$ cat src/rtl/rgb_value_bcd_if.sv
// Handshake and digit bus for rgb_value_bcd: start/busy/done, three channel
// values in, nine BCD digits out. The master side drives values and start.
interface rgb_value_bcd_if #(
  parameter int unsigned IN_W = 8
);
  logic            start;
  logic [IN_W-1:0] val_r;
  logic [IN_W-1:0] val_g;
  logic [IN_W-1:0] val_b;
  logic            busy;
  logic            done;
  logic [3:0]      dig_r_h;
  logic [3:0]      dig_r_d;
  logic [3:0]      dig_r_u;
  logic [3:0]      dig_g_h;
  logic [3:0]      dig_g_d;
  logic [3:0]      dig_g_u;
  logic [3:0]      dig_b_h;
  logic [3:0]      dig_b_d;
  logic [3:0]      dig_b_u;

  modport master (
    output start, val_r, val_g, val_b,
    input  busy, done,
    input  dig_r_h, dig_r_d, dig_r_u,
    input  dig_g_h, dig_g_d, dig_g_u,
    input  dig_b_h, dig_b_d, dig_b_u
  );

  modport slave (
    input  start, val_r, val_g, val_b,
    output busy, done,
    output dig_r_h, dig_r_d, dig_r_u,
    output dig_g_h, dig_g_d, dig_g_u,
    output dig_b_h, dig_b_d, dig_b_u
  );
endinterface

$ cat src/rtl/rgb_value_bcd.sv
// rgb_value_bcd: iterative double-dabble conversion of three colour channel
// values into hundreds/tens/units BCD digits for the glyph ROM stage.
// All three channels shift in parallel; one conversion takes IN_W cycles.
// Optional macro RGB_VALUE_BCD_AUTO_EN: self-start whenever an input differs
// from the last converted value, and once after reset.
module rgb_value_bcd #(
  parameter int unsigned IN_W     = 8,
  parameter int unsigned BLANK_LZ = 0
) (
  input  logic           clk,
  input  logic           rst,
  rgb_value_bcd_if.slave bus
);

  localparam int unsigned BCD_W = 12;
  localparam int unsigned SR_W  = BCD_W + IN_W;
  localparam int unsigned CNT_W = 4;

  typedef enum logic {
    IDLE,
    SHIFT
  } state_t;

  state_t             state;
  logic [SR_W-1:0]    sr_r;
  logic [SR_W-1:0]    sr_g;
  logic [SR_W-1:0]    sr_b;
  logic [SR_W-1:0]    nxt_r;
  logic [SR_W-1:0]    nxt_g;
  logic [SR_W-1:0]    nxt_b;
  logic [CNT_W-1:0]   cnt;
  logic               busy_q;
  logic               done_q;
  logic [BCD_W-1:0]   out_r;
  logic [BCD_W-1:0]   out_g;
  logic [BCD_W-1:0]   out_b;
  logic               trig;
  logic               last_step;

  // One double-dabble step: add 3 to any BCD nibble >= 5, then shift left.
  function automatic logic [SR_W-1:0] dd_step(input logic [SR_W-1:0] sr);
    logic [SR_W-1:0] t;
    t = sr;
    for (int i = 0; i < 3; i++) begin
      if (t[IN_W + 4*i +: 4] >= 4'd5) begin
        t[IN_W + 4*i +: 4] = t[IN_W + 4*i +: 4] + 4'd3;
      end
    end
    return {t[SR_W-2:0], 1'b0};
  endfunction

  // Leading-zero blanking: hundreds, then tens, replaced by the blank glyph.
  function automatic logic [BCD_W-1:0] blank_lz(input logic [BCD_W-1:0] bcd);
    logic [BCD_W-1:0] o;
    o = bcd;
    if ((BLANK_LZ != 0) && (bcd[11:8] == 4'd0)) begin
      o[11:8] = 4'hA;
      if (bcd[7:4] == 4'd0) begin
        o[7:4] = 4'hA;
      end
    end
    return o;
  endfunction

  // Next shift-register contents for every channel.
  always_comb begin
    nxt_r = dd_step(sr_r);
    nxt_g = dd_step(sr_g);
    nxt_b = dd_step(sr_b);
  end

  assign last_step = (cnt == CNT_W'(IN_W - 1));

`ifdef RGB_VALUE_BCD_AUTO_EN
  logic [IN_W-1:0] last_r;
  logic [IN_W-1:0] last_g;
  logic [IN_W-1:0] last_b;
  logic            refresh_pend;

  // Conversion trigger: external start, pending post-reset refresh, or input change.
  assign trig = bus.start | refresh_pend |
                (bus.val_r != last_r) | (bus.val_g != last_g) | (bus.val_b != last_b);

  // Copies of the values last accepted for conversion.
  always_ff @(posedge clk or posedge rst) begin
    if (rst) begin
      last_r       <= '0;
      last_g       <= '0;
      last_b       <= '0;
      refresh_pend <= 1'b1;
    end else if ((state == IDLE) && trig) begin
      last_r       <= bus.val_r;
      last_g       <= bus.val_g;
      last_b       <= bus.val_b;
      refresh_pend <= 1'b0;
    end
  end
`else
  // Conversion trigger: external start only.
  assign trig = bus.start;
`endif

  // Conversion FSM with shift registers, counter and registered outputs.
  always_ff @(posedge clk or posedge rst) begin
    if (rst) begin
      state  <= IDLE;
      sr_r   <= '0;
      sr_g   <= '0;
      sr_b   <= '0;
      cnt    <= '0;
      busy_q <= 1'b0;
      done_q <= 1'b0;
      out_r  <= '0;
      out_g  <= '0;
      out_b  <= '0;
    end else begin
      done_q <= 1'b0;
      case (state)
        IDLE: begin
          if (trig) begin
            sr_r   <= {BCD_W'(0), bus.val_r};
            sr_g   <= {BCD_W'(0), bus.val_g};
            sr_b   <= {BCD_W'(0), bus.val_b};
            cnt    <= '0;
            busy_q <= 1'b1;
            state  <= SHIFT;
          end
        end
        SHIFT: begin
          sr_r <= nxt_r;
          sr_g <= nxt_g;
          sr_b <= nxt_b;
          cnt  <= cnt + CNT_W'(1);
          if (last_step) begin
            out_r  <= blank_lz(nxt_r[SR_W-1 -: BCD_W]);
            out_g  <= blank_lz(nxt_g[SR_W-1 -: BCD_W]);
            out_b  <= blank_lz(nxt_b[SR_W-1 -: BCD_W]);
            done_q <= 1'b1;
            busy_q <= 1'b0;
            cnt    <= '0;
            state  <= IDLE;
          end
        end
        default: begin
          state <= IDLE;
        end
      endcase
    end
  end

  assign bus.busy    = busy_q;
  assign bus.done    = done_q;
  assign bus.dig_r_h = out_r[11:8];
  assign bus.dig_r_d = out_r[7:4];
  assign bus.dig_r_u = out_r[3:0];
  assign bus.dig_g_h = out_g[11:8];
  assign bus.dig_g_d = out_g[7:4];
  assign bus.dig_g_u = out_g[3:0];
  assign bus.dig_b_h = out_b[11:8];
  assign bus.dig_b_d = out_b[7:4];
  assign bus.dig_b_u = out_b[3:0];

endmodule

$ cat src/flat_wrapper.sv
// flat-port wrapper written by rule: the top's interface ports become plain ports
module rgb_value_bcd_flat 
#(
  parameter int unsigned IN_W     = 8,
  parameter int unsigned BLANK_LZ = 0
)
  (clk, rst, bus_start, bus_val_r, bus_val_g, bus_val_b, bus_busy, bus_done, bus_dig_r_h, bus_dig_r_d, bus_dig_r_u, bus_dig_g_h, bus_dig_g_d, bus_dig_g_u, bus_dig_b_h, bus_dig_b_d, bus_dig_b_u);
  rgb_value_bcd_if #(.IN_W(IN_W)) bus_i ();
  input  logic clk;
  input  logic rst;
  input wire logic [$bits(bus_i.start)-1:0] bus_start;
  input wire logic [$bits(bus_i.val_r)-1:0] bus_val_r;
  input wire logic [$bits(bus_i.val_g)-1:0] bus_val_g;
  input wire logic [$bits(bus_i.val_b)-1:0] bus_val_b;
  output wire logic [$bits(bus_i.busy)-1:0] bus_busy;
  output wire logic [$bits(bus_i.done)-1:0] bus_done;
  output wire logic [$bits(bus_i.dig_r_h)-1:0] bus_dig_r_h;
  output wire logic [$bits(bus_i.dig_r_d)-1:0] bus_dig_r_d;
  output wire logic [$bits(bus_i.dig_r_u)-1:0] bus_dig_r_u;
  output wire logic [$bits(bus_i.dig_g_h)-1:0] bus_dig_g_h;
  output wire logic [$bits(bus_i.dig_g_d)-1:0] bus_dig_g_d;
  output wire logic [$bits(bus_i.dig_g_u)-1:0] bus_dig_g_u;
  output wire logic [$bits(bus_i.dig_b_h)-1:0] bus_dig_b_h;
  output wire logic [$bits(bus_i.dig_b_d)-1:0] bus_dig_b_d;
  output wire logic [$bits(bus_i.dig_b_u)-1:0] bus_dig_b_u;
  assign bus_i.start = bus_start;
  assign bus_i.val_r = bus_val_r;
  assign bus_i.val_g = bus_val_g;
  assign bus_i.val_b = bus_val_b;
  assign bus_busy = bus_i.busy;
  assign bus_done = bus_i.done;
  assign bus_dig_r_h = bus_i.dig_r_h;
  assign bus_dig_r_d = bus_i.dig_r_d;
  assign bus_dig_r_u = bus_i.dig_r_u;
  assign bus_dig_g_h = bus_i.dig_g_h;
  assign bus_dig_g_d = bus_i.dig_g_d;
  assign bus_dig_g_u = bus_i.dig_g_u;
  assign bus_dig_b_h = bus_i.dig_b_h;
  assign bus_dig_b_d = bus_i.dig_b_d;
  assign bus_dig_b_u = bus_i.dig_b_u;
  rgb_value_bcd #(.IN_W(IN_W), .BLANK_LZ(BLANK_LZ)) u_core (.clk(clk), .rst(rst), .bus(bus_i));
endmodule
$ cat config.mk
export PLATFORM = asap7
export DESIGN_NAME = rgb_value_bcd_flat
export DESIGN_NICKNAME = d
export VERILOG_FILES = /design/src/rtl/rgb_value_bcd_if.sv /design/src/rtl/rgb_value_bcd.sv /design/src/flat_wrapper.sv
export SDC_FILE = /design/constraint.sdc
export NUM_CORES = 1
export LEC_CHECK = 0
export BUFFER_PORTS_ARGS = -buffer_cell BUFx4_ASAP7_75t_R
export CORE_MARGIN = 1
export CORE_UTILIZATION = 30
export CORNER = BC
export DETAILED_ROUTE_END_ITERATION = 12
export GPL_ROUTABILITY_DRIVEN = 0
export SKIP_CTS_REPAIR_TIMING = 1
export SYNTH_ARGS = -nofsm -noshare
export SYNTH_HDL_FRONTEND = slang
export SYNTH_SLANG_ARGS = --single-unit
$ cat constraint.sdc
# times in ps, capacitances in fF
create_clock -name clk -period 225 [get_ports clk]
set_input_delay 22.5 -clock clk [delete_from_list [all_inputs] [get_ports clk]]
set_output_delay 22.5 -clock clk [all_outputs]
set_load 10 [all_outputs]
==> impl_metrics.csv, run 1 <==
group,metric,value,unit
outcome,status,"complete, no violations",
layout,antenna_cells,0,
sta,max_freq,5.280,GHz
sta,hold_viol_final,0,
yosys,ys.flop_type,"DFFASRHQNx1",
yosys,ys_seq_elements,103,
clock_network,htreeDepth,3,
yosys,avgSynthCellArea,0.1586,um2
yosys,synthArstFlopShare,1.000,
layout,drive_above_1_share,0.3143,
yosys,synth.most_common_cell,"DFFASRHQNx1",
worst_setup_path,crit_type,"reg -> reg",
layout,utilization,0.3580,
clock_network,cts_tree,"done",
power,clkPwrFrac,0.089,
floorplanning,rows,61,
floorplanning,pin_count,65,
worst_setup_path,required,271,ps
yosys,synth.yosys.seq_area_share,0.4628,
global_route,grt_pass1_wl,2505,um
yosys,syn_area,84.36,um2
yosys,synth_common_cells,"DFFASRHQNx1 (103), INVx1 (65), OA31x2 (51)",
worst_setup_path,slowest_stage,"DFFASRHQNx1",
route,wl_per_cell,1.957,um
global_route,grt_pass1_vias,4933,
power,switchingPower,2.020,mW
sta,fin_ws,35.62,ps
yosys,synth_top_area_frac,0.4628,
floorplanning,die_w,18.77,um
clock_network,numCtsBuffers,9,
sta,rsz0062_at_grt,"false",
worst_hold_path,hold_class,"in -> async",
layout,finalNonFillerCells,806,
clock_network,clkTransAtPathRegs,23,ps
route,drc,0,
sta,fin_setup_tns,0,ps
layout,syn_to_final_growth,16.99,%
placed_design,post-dp-hpwl,1063,um
power,combPwrFrac,0.571,
clock_network,clockBufferDepth,2,
yosys,yosysUniqueCellTypes,23,
worst_setup_path,startpoint_type,"register",
yosys,yosys-top-cells-area,"DFFASRHQNx1 (46%), OA31x2 (13%), OAI21x1 (6.5%)",
power,power_leakage,42.81,nW
worst_setup_path,crit_buf_inv,1,
floorplanning,fp.coreArea,275.7,um2
power,irDropWorstVdd,9.626,mV
sta,setup_viol,0,
power,p_per_area,46750,mW/mm2
route,vias_per_cell,6.627,
route,drt-total-wl,1577,um
worst_setup_path,worstPathCellList,"OR4x1, OR2x2, BUFx6f, OA31x2",
power,power_frac_seq,0.340,
clock_network,root_buffer,"BUFx4",
sta,tightest_slew,133.0,ps
worst_setup_path,critPathTopFamily,"simple AND/OR/NAND/NOR gates",
clock_network,insertion_delay,51,ps
sta,drv_slew,0,
placed_design,place_area,96.62,um2
global_route,grt_max_degree,76,
sta,relSlewSlack,0.5842,
placed_design,post-place-ws,40.91,ps
yosys,synthCells,532,
sta,period_needed,189.4,ps
power,switching_share,0.4379,
sta,clock_skew,4.546,ps
yosys,yosysWarnings,1,
clock_network,cts_sinks,103,
power,intPower,2.593,mW
floorplanning,dieHeight,18.77,um
route,firstDrtPassIters,4,
route,ant_nets,0,
route,vias,5341,
yosys,yosysTopAreaCell,"DFFASRHQNx1",
worst_setup_path,end_kind,"register",
global_route,grt.total_usage,0.05597,
route,drt_iter0_drc,168,
job,cap_violations,0,
worst_setup_path,arrival,236,ps
global_route,grt_overflow,0,
placed_design,port_buffers,64,
worst_setup_path,critPathMaxFanout,18,
layout,fin_nets,707,
floorplanning,start_util,0.3060,
sta,post-route-period-util,0.8417,
worst_setup_path,slowest_delay,55,ps
layout,stdcell_area,98.69,um2
floorplanning,fp.dieArea,352.3,um2
placed_design,place_inst,787,
## power groups by stage
stage / sequential (mW) / combinational (mW) / clock, mW
floorplan: 1.48 / 2.37 / 0
global placement: 1.59 / 2.63 / 0
detailed placement: 1.59 / 2.65 / 0
CTS: 1.57 / 2.65 / 0.416
global route: 1.60 / 2.74 / 0.438
finish: 1.57 / 2.63 / 0.410
## final cells by class
type                            instances  area, um2
Timing Repair Buffer                   80      8.281
Clock buffer                           12      1.502
Inverter                               66      2.989
Sequential cell                       103      39.05
Tie cell                              103      4.505
Multi-Input combinational cell        317      38.53
Clock inverter                          3     0.2770
Fill cell                            1311      177.0
Tap cell                              122      3.558
## path summary, 6_finish.rpt
check	from	to	slack, ps	cells past startpoint
hold / removal	rst	u_core.bus.done$_DFF_PP0_	2	4
min in group clk	bus_val_g[4]	u_core.sr_g[4]$_DFFE_PP0P_	3	4
setup / recovery	u_core.cnt[0]$_DFFE_PP0P_	u_core.out_g[5]$_DFFE_PP0P_	36	4
hold reg to reg	u_core.sr_b[3]$_DFFE_PP0P_	u_core.sr_b[4]$_DFFE_PP0P_	36	1
max in group asynchronous	rst	u_core.out_r[8]$_DFFE_PP0P_	177	4
setup reg to reg	u_core.cnt[0]$_DFFE_PP0P_	u_core.out_g[5]$_DFFE_PP0P_	36	4
## state kept, by name, indices dropped and copies added, names as in the netlist
name	flops
u_core.out_g	12
u_core.sr_b	20
u_core.bus.busy	1
u_core.out_r	12
u_core.sr_g	20
u_core.state	1
u_core.bus.done	1
u_core.sr_r	20
u_core.out_b	12
u_core.cnt	4
## through the flow
step,hold slack (ps),power (mW)
detailed placement,37.53,4.244
global route,0.05552,4.775
finish,2.242,4.614
global placement,37.44,4.229
CTS,-7.678,4.637
floorplan,32.95,3.853
## cell families (layout without fill, tap and decap cells)
group           Yosys count  after routing  share of synthesized area
compound gates          216            216                     0.3450
buf+inv                 111            161                    0.07985
flops                   103            103                     0.4628
simple gates             93             93                    0.09661
xor+xnor                  8              8                    0.01521
other cells               1            103                  0.0005185
## cells in the final DEF (no fill, tap or decap), drive strengths merged
cell type,synthesis,final
NAND2,36,36
NOR2,24,24
INV,66,69
AND3,19,19
AO22,1,1
OA21,22,22
AND2,6,6
AOI21,33,33
DFFASRHQN,103,103
OR3,5,5
BUF,45,92
OR4,1,1
XNOR2,8,8
AO21,34,34
OR2,2,2
OA211,28,28
TIEHI,1,103
OAI21,47,47
OA31,51,51
## metal layers
metal / part of all wire / GRT usage / routed length (um) / up-vias
M3: 0.50 / 0.1122 / 790 / 247
M2: 0.41 / 0.1303 / 639 / 3046
M5: 0.025 / 0.01449 / 40 / 0
M7: 0 / 0 / 0 / -
M1: - / - / - / 2001
M4: 0.068 / 0.01722 / 107 / 47
M6: 0 / 0 / 0 / 0
## tightest hold or removal path, cell delays in order
cell and delay [ps]:
BUFx2 10, BUFx4 17, INVx2 6, BUFx6f 22
Power figures use the tool's default switching activity.
==> run 2, diff against run 1 <==
- clock period: 225 -> 160 ps (I/O delays scaled with it)
==> impl_metrics.csv, run 2 (synthesis gave the netlist of run 1 again) <==
group,metric,value,unit
worst_setup_path,arrival,203,ps
global_route,grt_max_degree,30,
worst_setup_path,crit_type,"reg -> reg",
job,cap_violations,0,
layout,antenna_cells,0,
sta,tightest_slew,84.01,ps
clock_network,cts_sinks,103,
worst_setup_path,reg2reg_to,"u_core.out_b[6]$_DFFE_PP0P_",
route,vias_per_cell,6.437,
worst_hold_path,holdCritStartpoint,"bus_start",
global_route,grt_pass1_vias,5126,
outcome,violations,"setup timing",
route,firstDrtPassIters,2,
sta,clock_skew,4.877,ps
placed_design,post-dp-hpwl,1158,um
worst_setup_path,startpoint_type,"register",
layout,stdcell_area,104.9,um2
clock_network,clockBufferDepth,2,
clock_network,numCtsBuffers,9,
sta,hold_viol_final,0,
worst_setup_path,end_kind,"register",
route,drc,0,
sta,fin_ws,-4.110,ps
worst_setup_path,r2r_cells,4,
worst_setup_path,required,199,ps
layout,finalNonFillerCells,874,
power,irDropWorstVdd,11.11,mV
route,wl_m4,104,um
sta,max_freq,6.093,GHz
placed_design,place_inst,815,
floorplanning,pin_count,65,
floorplanning,start_util,0.3060,
layout,utilization,0.3806,
route,ant_nets,0,
clock_network,cts_tree,"done",
floorplanning,fp.dieArea,352.3,um2
sta,relSlewSlack,0.7375,
worst_setup_path,worstSetupStartpoint,"u_core.cnt[2]$_DFFE_PP0P_",
sta,rsz0062_at_grt,"true",
sta,drv_slew,0,
route,vias,5626,
floorplanning,die_w,18.77,um
floorplanning,dieHeight,18.77,um
worst_hold_path,hold_depth,4,
sta,post-route-period-util,1.026,
layout,top_regs,"u_core.sr_b (20), u_core.sr_g (20), u_core.sr_r (20)",
power,power_leakage,47.71,nW
layout,final_cell_mix,"DFFASRHQNx1 (103), TIEHIx1 (103), BUFx4 (70)",
worst_setup_path,critPathMaxFanout,19,
worst_hold_path,hold_class,"in -> reg",
clock_network,clkTransAtPathRegs,23,ps
worst_setup_path,r2r_setup_slack,-4,ps
global_route,grt_pass1_wl,2610,um
global_route,grt.total_usage,0.05845,
layout,fin_nets,774,
route,wl_m3,842,um
worst_setup_path,setup.worst_path.end,"u_core.out_b[6]$_DFFE_PP0P_",
clock_network,htreeDepth,3,
route,drt-total-wl,1639,um
route,wl_per_cell,1.875,um
sta,setup_viol,13,
global_route,grt_overflow,0,
outcome,status,"finished with violations",
floorplanning,fp.coreArea,275.7,um2
layout,syn_to_final_growth,24.39,%
clock_network,insertion_delay,52,ps
sta,period_needed,164.1,ps
route,drt_iter0_drc,99,
placed_design,port_buffers,64,
route,wl_m2,648,um
clock_network,root_buffer,"BUFx4",
worst_setup_path,r2r_start,"u_core.cnt[2]$_DFFE_PP0P_",
layout,fillCellCount,1346,
placed_design,place_area,99.36,um2
floorplanning,rows,61,
layout,drive_above_1_share,0.3763,
power,p_per_area,64200,mW/mm2
## run 2: changes by cell type in the layout (fill, tap and decap cells not counted), moves of 3 or more
cell,before,now
BUFx3,5,40
BUFx4,73,70
BUFx2,4,30
BUFx6f,7,12
BUFx4f,0,4
## run 2: where the power goes
| group | total (mW) | internal [mW] | leakage, nW | switching (mW) |
|---|---|---|---|---|
| logic | 4.06 | 1.93 | 34.5 | 2.13 |
| registers | 2.12 | 1.68 | 11.9 | 0.441 |
| clock network | 0.555 | 0.175 | 1.28 | 0.379 |
| total | 6.74 | 3.79 | 47.7 | 2.95 |
## run 2: worst min path at each step
stage and endpoint:
2_1_floorplan u_core.sr_b[0]$_DFFE_PP0P_, 3_3_place_gp u_core.sr_r[4]$_DFFE_PP0P_, 3_5_place_dp u_core.sr_r[4]$_DFFE_PP0P_, 4_1_cts u_core.out_r[0]$_DFFE_PP0P_, 5_1_grt u_core.sr_r[6]$_DFFE_PP0P_, 6_report u_core.sr_r[7]$_DFFE_PP0P_
## run 2: area by class of cell
| class | count | area (um2) | area share |
|---|---|---|---|
| Multi-Input combinational cell | 317 | 38.62 | 0.3681 |
| Tap cell | 122 | 3.558 | 0.03390 |
| Clock inverter | 7 | 1.166 | 0.01112 |
| Tie cell | 103 | 4.505 | 0.04293 |
| Timing Repair Buffer | 147 | 14.13 | 0.1346 |
| Clock buffer | 9 | 0.9185 | 0.008754 |
| Inverter | 66 | 2.989 | 0.02848 |
| Sequential cell | 103 | 39.05 | 0.3721 |
## run 2: layer usage
layer / vias to the layer above / track usage / part of all wire
M1: 2136 / - / -
M2: 3234 / 0.1329 / 0.40
M3: 215 / 0.1203 / 0.51
M4: 41 / 0.01756 / 0.063
M5: 0 / 0.01484 / 0.026
M6: 0 / 0 / 0
M7: - / 0 / 0
## run 2: through the flow
step / total power [mW] / worst slack [ps] / hold slack [ps] / setup TNS (ps)
floorplan: 5.413 / -0.7518 / 26.45 / -17.64
global placement: 6.097 / 2.028 / 37.00 / 0
detailed placement: 6.116 / 1.303 / 37.45 / 0
CTS: 6.658 / -2.466 / -18.20 / -18.89
global route: 6.977 / -6.142 / 1.385 / -79.86
finish: 6.737 / -4.110 / 2.597 / -31.81
## run 2: worst max-delay path: stages (launching register included)
cell and delay [ps]:
DFFASRHQNx1 45, OR4x1 38, BUFx6f 23, OAI21x1 13, OA31x2 23
==> run 3, diff against run 2 <==
- SETUP_SLACK_MARGIN: not set -> 20.0
- SKIP_LAST_GASP: not set -> 1
==> impl_metrics.csv, run 3 (synthesis gave the netlist of run 1 again) <==
group,metric,value,unit
route,vias_per_cell,6.431,
worst_setup_path,slowest_stage,"DFFASRHQNx1",
clock_network,cts_tree,"done",
global_route,grt_overflow,0,
floorplanning,die_w,18.77,um
layout,finalNonFillerCells,898,
worst_setup_path,critPathMaxFanout,13,
placed_design,port_buffers,64,
power,power,7.231,mW
sta,setup_viol,10,
clock_network,htreeDepth,3,
sta,whs,4.092,ps
sta,max_freq,6.140,GHz
outcome,status,"finished with violations",
layout,top_regs,"u_core.sr_b (20), u_core.sr_g (20), u_core.sr_r (20)",
floorplanning,rows,61,
route,ant_nets,0,
global_route,grt_max_degree,32,
sta,relSlewSlack,0.7493,
clock_network,root_buffer,"BUFx4",
global_route,grt.total_usage,0.05787,
placed_design,post-place-ws,-1.878,ps
layout,fillCellCount,1298,
route,wl_per_cell,1.891,um
worst_setup_path,startpoint_type,"register",
power,power_leakage,53.20,nW
layout,final_cell_mix,"DFFASRHQNx1 (103), TIEHIx1 (103), INVx1 (61), BUFx3 (61), OA31x2 (51)",
power,switching_share,0.4277,
sta,period_needed,162.9,ps
worst_hold_path,hold_class,"in -> reg",
worst_setup_path,worstPathCellList,"OR4x2, BUFx10, OAI21x1, OA31x2",
power,intPower,4.139,mW
power,clkPwrFrac,0.080,
floorplanning,pin_count,65,
route,firstDrtPassIters,3,
clock_network,numCtsBuffers,9,
floorplanning,start_util,0.3060,
worst_setup_path,arrival,202,ps
power,irDropWorstVdd,12.54,mV
layout,syn_to_final_growth,30.23,%
worst_setup_path,end_kind,"register",
layout,stdcell_area,109.9,um2
route,wl_m2,668,um
route,drt_iter0_drc,132,
layout,antenna_cells,0,
floorplanning,fp.dieArea,352.3,um2
placed_design,place_area,99.13,um2
sta,rsz0062_at_grt,"true",
sta,fin_setup_tns,-14.13,ps
power,power_frac_seq,0.292,
power,switchingPower,3.092,mW
worst_setup_path,required,199,ps
clock_network,insertion_delay,52,ps
sta,hold_viol_final,0,
floorplanning,dieHeight,18.77,um
job,cap_violations,0,
global_route,grt_pass1_vias,5066,
power,combPwrFrac,0.628,
global_route,grt_pass1_wl,2565,um
route,wl_m4,104,um
power,p_per_area,65820,mW/mm2
sta,clock_skew,3.999,ps
route,drc,0,
floorplanning,fp.coreArea,275.7,um2
clock_network,clkTransAtPathRegs,30,ps
placed_design,place_inst,813,
sta,post-route-period-util,1.018,
layout,drive_above_1_share,0.3995,
route,drt-total-wl,1698,um
route,wl_m3,888,um
worst_setup_path,slowest_delay,46,ps
clock_network,cts_sinks,103,
sta,tightest_slew,80.22,ps
worst_setup_path,crit_type,"reg -> reg",
layout,utilization,0.3985,
layout,fin_nets,798,
route,vias,5775,
clock_network,clockBufferDepth,2,
outcome,violations,"setup timing",
sta,fin_ws,-2.861,ps
placed_design,post-dp-hpwl,1167,um
sta,drv_slew,0,
run 3: changes by cell type in the layout (fill, tap and decap cells not counted), sizes merged:
cell	change
CKINVDC	+2
BUF	+24
INV	-2
run 3: path summary, 6_finish.rpt:
check	start	end	slack [ps]	depth (start not counted)
worst max-delay path	u_core.cnt[1]$_DFFE_PP0P_	u_core.out_g[6]$_DFFE_PP0P_	-3	4
max in group asynchronous	rst	u_core.out_g[5]$_DFFE_PP0P_	100	5
worst min-delay path	bus_val_b[3]	u_core.sr_b[3]$_DFFE_PP0P_	4	5
worst max register to register	u_core.cnt[1]$_DFFE_PP0P_	u_core.out_g[6]$_DFFE_PP0P_	-3	4
min in group asynchronous	rst	u_core.out_b[4]$_DFFE_PP0P_	5	4
worst min register to register	u_core.sr_b[2]$_DFFE_PP0P_	u_core.sr_b[3]$_DFFE_PP0P_	33	1
run 3: area by class of cell:
type	count	area, um2	area share
inverters	66	3.047	0.02774
repair buffers	171	18.50	0.1684
well taps	122	3.558	0.03238
clock inverters	7	1.648	0.01500
multi-input cells	317	38.64	0.3517
tie cells	103	4.505	0.04101
flip-flops and latches	103	39.05	0.3554
clock buffers	9	0.9185	0.008361
run 3: per-layer routing:
metal | part of all wire | vias to the layer above | global-route usage
M6 | 0 | 0 | 0
M3 | 0.52 | 232 | 0.1213
M5 | 0.021 | 0 | 0.01402
M4 | 0.061 | 41 | 0.01868
M1 | - | 2184 | -
M7 | 0 | - | 0
M2 | 0.39 | 3318 | 0.1283
run 3: critical path, delay by kind of cell (launching register included):
kind	cells	cell delay (ps)
DFF	1	46
and+or+nand+nor	1	41
AOI/OAI and AO/OA	2	33
buffers and inverters	1	24
run 3: power groups by stage:
stage / Clock [mW] / Combinational (mW) / Sequential (mW)
after global routing: 0.620 / 4.71 / 2.14
after CTS: 0.591 / 3.95 / 2.16
after floorplan: 0 / 3.35 / 2.07
final: 0.576 / 4.54 / 2.11
after detailed placement: 0 / 3.95 / 2.18
after global placement: 0 / 3.93 / 2.19
